--- config.mk ---
export PLATFORM = ihp-sg13g2
export DESIGN_NAME = mux8_scan_ctrl
export DESIGN_NICKNAME = d
export VERILOG_FILES = /design/src/rtl/mux8_scan_pkg.sv /design/src/rtl/scan_dwell_timer.sv /design/src/rtl/mux8_scan_ctrl.sv
export SDC_FILE = /design/constraint.sdc
export NUM_CORES = 1
export LEC_CHECK = 0
export ABC_AREA = 1
export BUFFER_PORTS_ARGS = -buffer_cell sg13g2_buf_4
export CAP_MARGIN = 10
export CORE_ASPECT_RATIO = 0.7
export CORE_MARGIN = 20
export CORE_UTILIZATION = 39
export DETAILED_ROUTE_END_ITERATION = 8
export GPL_TIMING_DRIVEN = 0
export SETUP_SLACK_MARGIN = 0.05
export SKIP_CTS_REPAIR_TIMING = 1
export SYNTH_ARGS = -nofsm -noshare
export SYNTH_HDL_FRONTEND = slang
export SYNTH_SLANG_ARGS = --single-unit
--- constraint.sdc ---
create_clock -name clk -period 1 [get_ports clk]
set_input_delay 0.1 -clock clk [delete_from_list [all_inputs] [get_ports clk]]
set_output_delay 0.1 -clock clk [all_outputs]
set_load 0.03 [all_outputs]
--- src/rtl/mux8_scan_pkg.sv ---
// Shared types and constants for the mux8 scan controller.
package mux8_scan_pkg;

  typedef enum logic {
    S_IDLE = 1'b0,
    S_SCAN = 1'b1
  } scan_state_e;

  localparam int unsigned SEL_W_DEF = 3;
  localparam int unsigned DWELL_W   = 8;

endpackage

--- src/rtl/scan_dwell_timer.sv ---
// Dwell timer: counts 0..DWELL-1 while not cleared, ticking on the last count.
module scan_dwell_timer
  import mux8_scan_pkg::*;
#(
  parameter int unsigned DWELL = 1
) (
  input  logic clk,
  input  logic rst_n,
  input  logic clear,
  output logic tick_out
);

  logic [DWELL_W-1:0] count_q, count_d;

  assign tick_out = (count_q == DWELL_W'(DWELL - 1));

  always_comb begin
    count_d = count_q + DWELL_W'(1);
    if (clear || tick_out) begin
      count_d = '0;
    end
  end

  always_ff @(posedge clk or negedge rst_n) begin
    if (!rst_n) begin
      count_q <= '0;
    end else begin
      count_q <= count_d;
    end
  end

endmodule

--- src/rtl/mux8_scan_ctrl.sv ---
// Scans select_line over all mux channels, captures mux_y per channel and publishes the word
// atomically with a done pulse. Optional registered parity output under SCAN_PARITY_EN.
module mux8_scan_ctrl
  import mux8_scan_pkg::*;
#(
  parameter int unsigned SEL_W = SEL_W_DEF,
  parameter int unsigned DWELL = 1,
  localparam int unsigned N_CH = 2 ** SEL_W
) (
  input  logic             clk,
  input  logic             rst_n,
  input  logic             start,
  input  logic             continuous,
  input  logic             mux_y,
  output logic [SEL_W-1:0] select_line,
  output logic             busy,
  output logic [N_CH-1:0]  data_out,
  output logic             done
`ifdef SCAN_PARITY_EN
  ,
  output logic             parity
`endif
);

  scan_state_e      state_q, state_d;
  logic [SEL_W-1:0] sel_q, sel_d;
  logic [N_CH-1:0]  capture_q, capture_d;
  logic [N_CH-1:0]  data_q, data_d;
  logic             done_q, done_d;
  logic             tick;

  scan_dwell_timer #(
    .DWELL (DWELL)
  ) u_timer (
    .clk      (clk),
    .rst_n    (rst_n),
    .clear    (state_q != S_SCAN),
    .tick_out (tick)
  );

  always_comb begin
    state_d   = state_q;
    sel_d     = sel_q;
    capture_d = capture_q;
    data_d    = data_q;
    done_d    = 1'b0;
    case (state_q)
      S_IDLE: begin
        if (start) begin
          state_d = S_SCAN;
          sel_d   = '0;
        end
      end
      S_SCAN: begin
        if (tick) begin
          capture_d[sel_q] = mux_y;
          sel_d            = sel_q + SEL_W'(1);
          // Last channel: publish directly from mux_y so the word is complete this edge.
          if (sel_q == SEL_W'(N_CH - 1)) begin
            data_d  = {mux_y, capture_q[N_CH-2:0]};
            done_d  = 1'b1;
            state_d = continuous ? S_SCAN : S_IDLE;
          end
        end
      end
      default: state_d = S_IDLE;
    endcase
  end

  always_ff @(posedge clk or negedge rst_n) begin
    if (!rst_n) begin
      state_q   <= S_IDLE;
      sel_q     <= '0;
      capture_q <= '0;
      data_q    <= '0;
      done_q    <= 1'b0;
    end else begin
      state_q   <= state_d;
      sel_q     <= sel_d;
      capture_q <= capture_d;
      data_q    <= data_d;
      done_q    <= done_d;
    end
  end

`ifdef SCAN_PARITY_EN
  logic parity_q;

  always_ff @(posedge clk or negedge rst_n) begin
    if (!rst_n) begin
      parity_q <= 1'b0;
    end else begin
      parity_q <= ^data_d;
    end
  end

  assign parity = parity_q;
`endif

  assign select_line = sel_q;
  assign busy        = (state_q == S_SCAN);
  assign data_out    = data_q;
  assign done        = done_q;

endmodule
==> metrics.md, run 1 <==
| Metric | Value |
|---|---|
| Post-synth top cells | `nand2_1 (38), dfrbpq_1 (28), inv_1 (18), nor2_1 (12), o21ai_1 (10)` |
| Clock-pin slew on the worst setup and hold paths | `roughly 0.05 ns` |
| Final setup violation count | `2` |
| Metal4 routed WL | `roughly 6 um` |
| Starting Density | `a little over two fifths` |
| Setup slack at placement | `-0.247 ns` |
| Die W | `between 100 and 150 um` |
| Number of antenna diodes | `0` |
| Slew Limit Fails | `0` |
| Area after DPL | `between 0.002 and 0.003 mm2` |
| Vias in the first global route | `between 1,000 and 1,500` |
| Vias per cell | `5.39` |
| Period Utilization, post-route | `102%` |
| Vias | `between 1,000 and 1,500` |
| Peak VDD IR | `between 10 and 15 mV` |
| RSZ-0062 raised after global routing | `yes` |
| Reg-to-Reg End | `data_out[3]` |
| Worst skew pair latency | `about 0.20 ns` |
| Unique masters post-synth | `15` |
| Grt total ovfl | `0` |
| Post-Layout Cell Count | `186` |
| Total CTS buffers | `5` |
| R2R depth | `8` |
| R2R setup slack | `-0.02 ns` |
| Gate Count Post-Synth | `~140` |
| Most common cell in the netlist | `nand2_1` |
| Post-DP HPWL | `2.75 mm` |
| Fraction of layout cells with a size suffix above 1 | `~29%` |
| Top area cells in the synthesized netlist | `dfrbpq_1 (59%), nand2_1 (12%), inv_1 (4.2%)` |
| Largest net degree at the start of global routing | `9` |
| Port bufs | `17` |
| Core ar. | `between 0.005 and 0.006 mm2` |
| Min-delay worst type | `primary input to flop` |
| Final ANT Viol Nets | `0` |
| Htree depth | `2` |
| CTS Root Cell | `buf_4` |
| Die Y-Extent | `around 100 um` |
| Total wire length | `3.74 mm` |
| Worst Clk Skew | `between 0.002 and 0.003 ns` |
| I/O pins | `18` |
| Final setup margin | `-0.0190 ns` |
| RR Startpoint | `select_line[1]` |
| Status | `complete, but fails checks` |
| Wl on Metal2 | `approximately 2.1 mm` |
| Site row count | `16` |
| Initial antenna violation count | `0` |
| Top cell type's share of synthesized area | `about 60%` |
| Critical Path AT | `about 1.1 ns` |
| CP Launch Type | `flop` |
| Die Area | `0.0138 mm2` |
| Gpl congestion | `around 0.48` |
| Total track usage | `~4%` |
| First-pass GRT wire length | `slightly below 6 mm` |
| WP data required | `1.07 ns` |
| Worst Setup SP | `select_line[1]` |
| Min Tclk post-route | `1.02 ns` |
| Nature of the critical path endpoint | `flop` |
| Number of instances in the placed design | `between 150 and 200` |
| Post-synth top area cell | `dfrbpq_1` |
| Slew @ Worst Pin | `0.230 ns` |
| #FFs+latches synth | `28` |
| CTS Sinks | `28` |
| Final Hold Viols | `0` |
| Initial DRC count | `19` |
| Avg Cell Area, Syn | `between 15 and 20 um2` |
| Synth Flop Type | `dfrbpq_1` |
| Hold Crit Start | `mux_y` |
| Max_slew headroom | `90.8%` |
| P per Cell Area | `around 1300 mW/mm2` |
| WL/cell | `a little over 20 um` |
| CTS tree | `built` |
| # DRC | `0` |
| Layout net count | `190` |
| Syn. warnings | `1` |
| Setup Crit Path Kind | `flop to flop` |
| CP max FO | `8` |
| Hold depth | `3` |
| Wire length on Metal3 | `1.65 mm` |
| Sequential area share after synthesis | `about three fifths` |
| Max_cap viols | `0` |
| Leak | `0.184 uW` |
| Failing checks | `negative setup slack` |
| Area growth syn-to-layout | `23.8%` |
| Max-fanout violation count | `0` |
| Drt pass-1 iters | `4` |
| Hold path endpoint | `capture_q[4]` |
| Max Fclk | `roughly 980 MHz` |
| Clock Tree Buf Depth | `2` |
| # Taps | `0` |
| Syn_nets | `148` |
| Post-synthesis cell area | `between 0.002 and 0.0025 mm2` |
| Final Cell Area | `~0.0029 mm2` |
[per-stage QoR]
| stage | TNS, ns | util [%] | hold WS, ns | total power, uW |
|---|---|---|---|---|
| 6_report | -0.0356 | 51.5 | 0.0873 | 3860 |
| 4_1_cts | -1.39 | 48.5 | 0.0923 | 3780 |
| 3_5_place_dp | -1.30 | 46.8 | 0.279 | 3330 |
| 3_3_place_gp | -0.0219 | 46.1 | 0.271 | 3290 |
| 5_1_grt | -1.06 | 51.5 | 0.0793 | 4050 |
| 2_1_floorplan | 0 | - | 0.197 | 2870 |
[registers in the layout, indices dropped and copies added, names as in the netlist]
register	cells
data_out	8
capture_q	7
select_line	3
u_timer.count_q	8
done	1
busy	1
[layout by cell type (no fill, tap or decap), drive strengths merged]
cell type / instances
buf: 44
nand2: 43
dfrbpq: 28
nor2: 19
inv: 18
o21ai: 10
nand3: 9
nor3: 7
nor2b: 6
nand4: 1
a21oi: 1
[cell families (layout without fill, tap and decap cells)]
logic type | count (synthesis) | in the layout | share of synthesized area [%]
DFF | 28 | 28 | 59.4
and+or+nand+nor | 85 | 85 | 31.0
AOI/OAI and AO/OA | 11 | 11 | 4.32
buffers and inverters | 19 | 62 | 5.27
[area by class of cell]
type                       instances  area (um2)
buffer                             1        23.6
inverter                          18        98.0
multi-input combinational         96         836
fill                             324        2690
clock buffer                       8        94.3
timing repair buffer              35         417
sequential                        28        1390
[where the power goes]
part | total, uW | internal, uW | switching (uW)
registers | 2220 | 2040 | 176
logic | 1190 | 535 | 656
clock network | 451 | 219 | 232
total | 3860 | 2790 | 1060
[how the worst max path moves through the flow]
stage	end	cells past startpoint
after global routing	data_out[3]	8
final	data_out[3]	8
after detailed placement	data_out[3]	9
after CTS	data_out[3]	9
after global placement	data_out[2]	8
after floorplan	data_out[2]	7
[worst max-delay path: stages (launching register included)]
cell and delay [ns]:
dfrbpq_1 0.26, nand2_1 0.07, inv_1 0.06, nand2_1 0.09
nor2_2 0.15, buf_8 0.12, buf_16 0.07, nand2_2 0.04
o21ai_1 0.04
[metal layers]
layer	track usage [%]	share of wire [%]	up-vias
Metal1	-	-	555
Metal2	9.56	56	444
Metal3	6.50	44	4
Metal4	0	0.16	0
Metal5	0	0	-
(Power assumes the default switching activity.)
==> run 2: changes to the inputs <==
==> constraint.sdc (replaced) <==
create_clock -name clk -period 1.25 [get_ports clk]
set_input_delay 0.125 -clock clk [delete_from_list [all_inputs] [get_ports clk]]
set_output_delay 0.125 -clock clk [all_outputs]
set_load 0.03 [all_outputs]
==> metrics.md, run 2 (synthesis results as in run 1) <==
| Metric | Value |
|---|---|
| Nature of the critical path endpoint | `flop (unchanged)` |
| Port bufs | `17 (unchanged)` |
| Total power | `2990 uW (was 3860 uW)` |
| Hold path endpoint | `capture_q[1] (was capture_q[4])` |
| Die Y-Extent | `104 um (unchanged)` |
| Final setup violation count | `0 (was 2)` |
| Number of antenna diodes | `0 (unchanged)` |
| # Taps | `0 (unchanged)` |
| Die Area | `0.0138 mm2 (unchanged)` |
| Leak | `0.191 uW (was 0.184 uW)` |
| Max_slew headroom | `91.2% (was 90.8%)` |
| Worst skew pair latency | `0.20 ns (about the same)` |
| Drt pass-1 iters | `4 (unchanged)` |
| Final ANT Viol Nets | `0 (unchanged)` |
| Final Hold Viols | `0 (unchanged)` |
| Metal4 routed WL | `79 um (was 6 um)` |
| Vias | `1,001 (was 1,003)` |
| Vias per cell | `5.72 (was 5.39)` |
| Initial antenna violation count | `0 (unchanged)` |
| Wl on Metal2 | `2.14 mm (was 2.09 mm)` |
| Max_cap viols | `0 (unchanged)` |
| Max-fanout violation count | `0 (unchanged)` |
| Clock-pin slew on the worst setup and hold paths | `0.05 ns (about the same)` |
| RR Startpoint | `select_line[1] (unchanged)` |
| Core ar. | `0.00554 mm2 (unchanged)` |
| CTS Sinks | `28 (unchanged)` |
| CTS tree | `built (unchanged)` |
| Hold Crit Start | `mux_y (unchanged)` |
| Grt total ovfl | `0 (unchanged)` |
| Status | `finished clean (was complete, but fails checks)` |
| Area growth syn-to-layout | `17.1% (was 23.8%)` |
| Largest net degree at the start of global routing | `9 (unchanged)` |
| Gpl congestion | `0.471 (was 0.482)` |
| Most frequent cells in the layout | `nand2_1 (38), dfrbpq_1 (28), buf_4 (22) (was nand2_1 (34), buf_4 (22), dfrbpq_1 (19), buf_1 (19), inv_1 (18))` |
| WL/cell | `21.9 um (was 20.1 um)` |
| R2R setup slack | `0.15 ns (was -0.02 ns)` |
| P per Cell Area | `1110 mW/mm2 (was 1350 mW/mm2)` |
| R2R depth | `8 (unchanged)` |
| Commonest non-fill, non-tap cell in the layout | `nand2_1 (unchanged)` |
| I/O pins | `18 (unchanged)` |
| Final Cell Area | `0.00270 mm2 (was 0.00286 mm2)` |
| Starting Density | `41.6% (unchanged)` |
| GRT Metal2 Usage | `10.6% (was 9.56%)` |
| Setup Crit Path Kind | `flop to flop (unchanged)` |
| Htree depth | `2 (unchanged)` |
| Peak VDD IR | `8.08 mV (was 14.3 mV)` |
| Worst Clk Skew | `0.00299 ns (was 0.00281 ns)` |
| # DRC | `0 (unchanged)` |
| Layout net count | `182 (was 190)` |
| Die W | `132 um (unchanged)` |
| RSZ-0062 raised after global routing | `no (was yes)` |
| Initial DRC count | `60 (was 19)` |
| Post-DP HPWL | `2.78 mm (was 2.75 mm)` |
| Total wire length | `3.84 mm (was 3.74 mm)` |
| Fillers | `329 (was 324)` |
| CP Launch Type | `flop (unchanged)` |
| Min Tclk post-route | `1.10 ns (was 1.02 ns)` |
| Vias in the first global route | `1,060 (was 1,009)` |
| Total CTS buffers | `5 (unchanged)` |
| Slew @ Worst Pin | `0.221 ns (was 0.230 ns)` |
| Max Fclk | `911 MHz (was 981 MHz)` |
| Area after DPL | `0.00259 mm2 (about the same)` |
| WP data required | `1.32 ns (was 1.07 ns)` |
| CTS Root Cell | `buf_4 (unchanged)` |
| Total track usage | `4.13% (was 3.91%)` |
| Clock Tree Buf Depth | `2 (unchanged)` |
| Area occupied by multi-input gates | `815 um2 (was 836 um2)` |
| GRT Metal3 Usage | `6.50% (unchanged)` |
| Global route hottest layer | `Metal2 (unchanged)` |
| Fraction of layout cells with a size suffix above 1 | `21.7% (was 29.0%)` |
| First-pass GRT wire length | `6.29 mm (was 5.95 mm)` |
| Storage cell area | `0.00137 mm2 (was 0.00139 mm2)` |
| Site row count | `16 (unchanged)` |
| CP max FO | `8 (unchanged)` |
| Reg-to-Reg End | `data_out[3] (unchanged)` |
| Critical Path AT | `1.17 ns (was 1.09 ns)` |
| Min-delay worst type | `primary input to flop (unchanged)` |
| Metal4 Usage GRT | `0% (unchanged)` |
| Slew Limit Fails | `0 (unchanged)` |
| Period Utilization, post-route | `87.8% (was 102%)` |
| Hold depth | `3 (unchanged)` |
| Setup TNS Final | `0 ns (was -0.0356 ns)` |
| Wire length on Metal3 | `1.62 mm (was 1.65 mm)` |
[run 2: cell types whose count changed in the layout (fill, tap and decap cells not counted)]
cell	previous run	this run
nand2_1	34	38
dfrbpq_1	19	28
nor2b_2	2	1
nand2_2	9	5
buf_1	19	9
nor2_1	11	12
nor2_2	8	7
dfrbpq_2	9	0
buf_16	1	0
nor2b_1	4	5
[run 2: metal layers]
metal / part of all wire (%) / vias up
Metal1: - / 533
Metal2: 56 / 452
Metal3: 42 / 16
Metal4: 2.1 / 0
Metal5: 0 / -
[run 2: area by class of cell]
cell class / count / area share [%]
buffer: 1 / 0.873
inverter: 18 / 3.63
clock buffer: 5 / 2.69
timing repair buffer: 27 / 11.9
multi-input combinational: 96 / 30.2
sequential: 28 / 50.8
[run 2: where the power goes]
| part | internal [uW] | switching (uW) |
|---|---|---|
| combinational | 383 | 508 |
| clock | 148 | 180 |
| sequential | 1630 | 143 |
| total | 2160 | 831 |
[run 2: worst max path at each step]
stage | startpoint | cells past startpoint | slack [ns] | to
6_report | select_line[1] | 8 | 0.15 | data_out[3]
5_1_grt | select_line[1] | 8 | 0.06 | data_out[3]
4_1_cts | u_timer.count_q[3] | 9 | -0.008 | data_out[3]
3_5_place_dp | u_timer.count_q[2] | 9 | 0.009 | data_out[3]
3_3_place_gp | u_timer.count_q[3] | 8 | 0.23 | data_out[3]
2_1_floorplan | select_line[2] | 7 | 0.29 | data_out[2]
[run 2: stage by stage]
| step | std cells | setup WS (ns) | utilization (%) | hold slack (ns) |
|---|---|---|---|---|
| 6_report | 175 | 0.152 | 48.7 | 0.128 |
| 5_1_grt | 175 | 0.0561 | 48.7 | 0.125 |
| 4_1_cts | 170 | -0.00772 | 48.0 | 0.114 |
| 3_5_place_dp | 165 | 0.00899 | 46.7 | 0.278 |
| 3_3_place_gp | 160 | 0.233 | 46.1 | 0.270 |
| 2_1_floorplan | 143 | 0.294 | - | 0.222 |
[run 2: critical path: stages (launching register included)]
cell,delay [ns]
dfrbpq_1,0.27
nand2_1,0.07
inv_1,0.06
nand2_1,0.09
nor2_2,0.14
buf_8,0.11
buf_2,0.13
nand2_2,0.06
o21ai_1,0.04
==> run 3: changes to the inputs <==
--- a/config.mk
+++ b/config.mk
@@ -6,12 +6,12 @@
 export NUM_CORES = 1
 export LEC_CHECK = 0
 export ABC_AREA = 1
-export BUFFER_PORTS_ARGS = -buffer_cell sg13g2_buf_4
 export CAP_MARGIN = 10
 export CORE_ASPECT_RATIO = 0.7
 export CORE_MARGIN = 20
 export CORE_UTILIZATION = 39
 export DETAILED_ROUTE_END_ITERATION = 8
+export DONT_BUFFER_PORTS = 1
 export GPL_TIMING_DRIVEN = 0
 export SETUP_SLACK_MARGIN = 0.05
 export SKIP_CTS_REPAIR_TIMING = 1
==> metrics.md, run 3 (synthesis results as in run 1) <==
| Metric | Value |
|---|---|
| Fin util | `44.0% (was 48.7%)` |
| First-pass GRT wire length | `5.49 mm (was 6.29 mm)` |
| P per Cell Area | `1130 mW/mm2 (was 1110 mW/mm2)` |
| Htree depth | `2 (unchanged)` |
| Most frequent cells in the layout | `nand2_1 (38), dfrbpq_1 (26), inv_1 (18) (was nand2_1 (38), dfrbpq_1 (28), buf_4 (22))` |
| Slew @ Worst Pin | `0.239 ns (was 0.221 ns)` |
| Max Fclk | `912 MHz (was 911 MHz)` |
| Final setup violation count | `0 (unchanged)` |
| Leak | `0.204 uW (was 0.191 uW)` |
| Initial antenna violation count | `0 (unchanged)` |
| Wl on Metal2 | `1.88 mm (was 2.14 mm)` |
| Clock-pin slew on the worst setup and hold paths | `0.05 ns (about the same)` |
| Vias in the first global route | `869 (was 1,060)` |
| Critical path's largest stage delay | `0.27 ns (about the same)` |
| Setup TNS Final | `0 ns (unchanged)` |
| Site row count | `16 (unchanged)` |
| Final ANT Viol Nets | `0 (unchanged)` |
| Number of antenna diodes | `0 (unchanged)` |
| Peak VDD IR | `7.14 mV (was 8.08 mV)` |
| Min Tclk post-route | `1.10 ns (about the same)` |
| Min-delay worst type | `primary input to async pin (was primary input to flop)` |
| Die Y-Extent | `104 um (unchanged)` |
| Initial DRC count | `38 (was 60)` |
| Crit-path slowest cell | `dfrbpq_2 (was dfrbpq_1)` |
| Metal4 routed WL | `30 um (was 79 um)` |
| Worst hold margin | `0.0254 ns (was 0.128 ns)` |
| Final setup margin | `0.154 ns (was 0.152 ns)` |
| Core ar. | `0.00554 mm2 (unchanged)` |
| Period Utilization, post-route | `87.7% (was 87.8%)` |
| Critical Path AT | `1.16 ns (was 1.17 ns)` |
| WP data required | `1.31 ns (was 1.32 ns)` |
| CP max FO | `8 (unchanged)` |
| Top routing layer used | `Metal4 (unchanged)` |
| Total track usage | `3.66% (was 4.13%)` |
| Total CTS buffers | `5 (unchanged)` |
| Max-fanout violation count | `0 (unchanged)` |
| Port bufs | `0 (was 17)` |
| Layout net count | `162 (was 182)` |
| RSZ-0062 raised after global routing | `no (unchanged)` |
| Grt total ovfl | `0 (unchanged)` |
| Total wire length | `3.37 mm (was 3.84 mm)` |
| # DRC | `0 (unchanged)` |
| Commonest non-fill, non-tap cell in the layout | `nand2_1 (unchanged)` |
| Max_slew headroom | `90.5% (was 91.2%)` |
| Clock Tree Buf Depth | `2 (unchanged)` |
| Critical Path, Cell by Cell | `nand2_1 > inv_1 > nand2_1 > nor2_2 > buf_8 > buf_4 > nand2_2 > o21ai_1 (was nand2_1 > inv_1 > nand2_1 > nor2_2 > buf_8 > buf_2 > nand2_2 > o21ai_1)` |
| Post-DP HPWL | `2.52 mm (was 2.78 mm)` |
| Slew Limit Fails | `0 (unchanged)` |
| Vias | `880 (was 1,001)` |
| Cell type group with the largest total delay on the critical path | `simple AND/OR/NAND/NOR gates (unchanged)` |
| CTS Root Cell | `buf_4 (unchanged)` |
| Setup slack at placement | `-0.106 ns (was 0.00899 ns)` |
| Buf/Inv on CP | `3 (unchanged)` |
| Area growth syn-to-layout | `5.82% (was 17.1%)` |
| # Taps | `0 (unchanged)` |
| Largest net degree at the start of global routing | `29 (was 9)` |
| Nature of the critical path endpoint | `flop (unchanged)` |
| Die Area | `0.0138 mm2 (unchanged)` |
| Drt pass-1 iters | `3 (was 4)` |
| Wire length on Metal3 | `1.46 mm (was 1.62 mm)` |
| CTS tree | `built (unchanged)` |
| Final Cell Area | `0.00244 mm2 (was 0.00270 mm2)` |
| Worst Clk Skew | `0.00207 ns (was 0.00299 ns)` |
| Most frequent CP cell | `nand2_1 (unchanged)` |
| Gpl congestion | `0.468 (was 0.471)` |
| Status | `finished clean (unchanged)` |
| Die W | `132 um (unchanged)` |
| CP Launch Type | `flop (unchanged)` |
| I/O pins | `18 (unchanged)` |
| Fraction of layout cells with a size suffix above 1 | `14.8% (was 21.7%)` |
| Worst skew pair latency | `0.20 ns (about the same)` |
| Setup Crit Path Kind | `flop to flop (unchanged)` |
| Final Hold Viols | `0 (unchanged)` |
| Starting Density | `41.6% (unchanged)` |
| WL/cell | `21.7 um (was 21.9 um)` |
| Vias per cell | `5.68 (was 5.72)` |
| CTS Sinks | `28 (unchanged)` |
| Area after DPL | `0.00232 mm2 (was 0.00259 mm2)` |
| Max_cap viols | `0 (unchanged)` |
| Fillers | `334 (was 329)` |
run 3: changes by cell type in the layout (fill, tap and decap cells not counted):
| cell | previous run | this run |
|---|---|---|
| buf_1 | 9 | 6 |
| buf_2 | 1 | 0 |
| buf_4 | 22 | 6 |
| dfrbpq_1 | 28 | 26 |
| dfrbpq_2 | 0 | 2 |
run 3: power by group:
group | internal (uW) | switching [uW]
registers | 1640 | 323
clock network | 148 | 174
logic | 212 | 266
run 3: final cells by class:
type                       instances  area [um2]  share of cell area [%]
sequential                        28        1380                    56.3
timing repair buffer               7        58.1                    2.38
clock buffer                       5        72.6                    2.97
inverter                          18        98.0                    4.01
buffer                             1        23.6                   0.966
multi-input combinational         96         815                    33.4
run 3: path summary, 6_finish.rpt:
path	end	slack, ns	cells after the start	startpoint
worst max-delay path	data_out[3]	0.15	8	select_line[2]
worst min-delay path	data_out[0]	0.03	0	rst_n
worst max register to register	data_out[3]	0.15	8	select_line[2]
worst min register to register	u_timer.count_q[0]	0.29	1	u_timer.count_q[0]
max in group asynchronous	u_timer.count_q[1]	1.20	0	rst_n
min in group clk	data_out[7]	0.03	2	mux_y
run 3: per-stage QoR:
stage	power, uW	std cells
after detailed placement	2440	144
after CTS	2760	149
after global routing	2910	155
after floorplan	2290	143
after global placement	2410	143
final	2760	155
run 3: per-layer routing:
layer,vias to the layer above,track usage [%]
Metal1,495,-
Metal2,381,9.70
Metal3,4,5.53
Metal4,0,0
Metal5,-,0
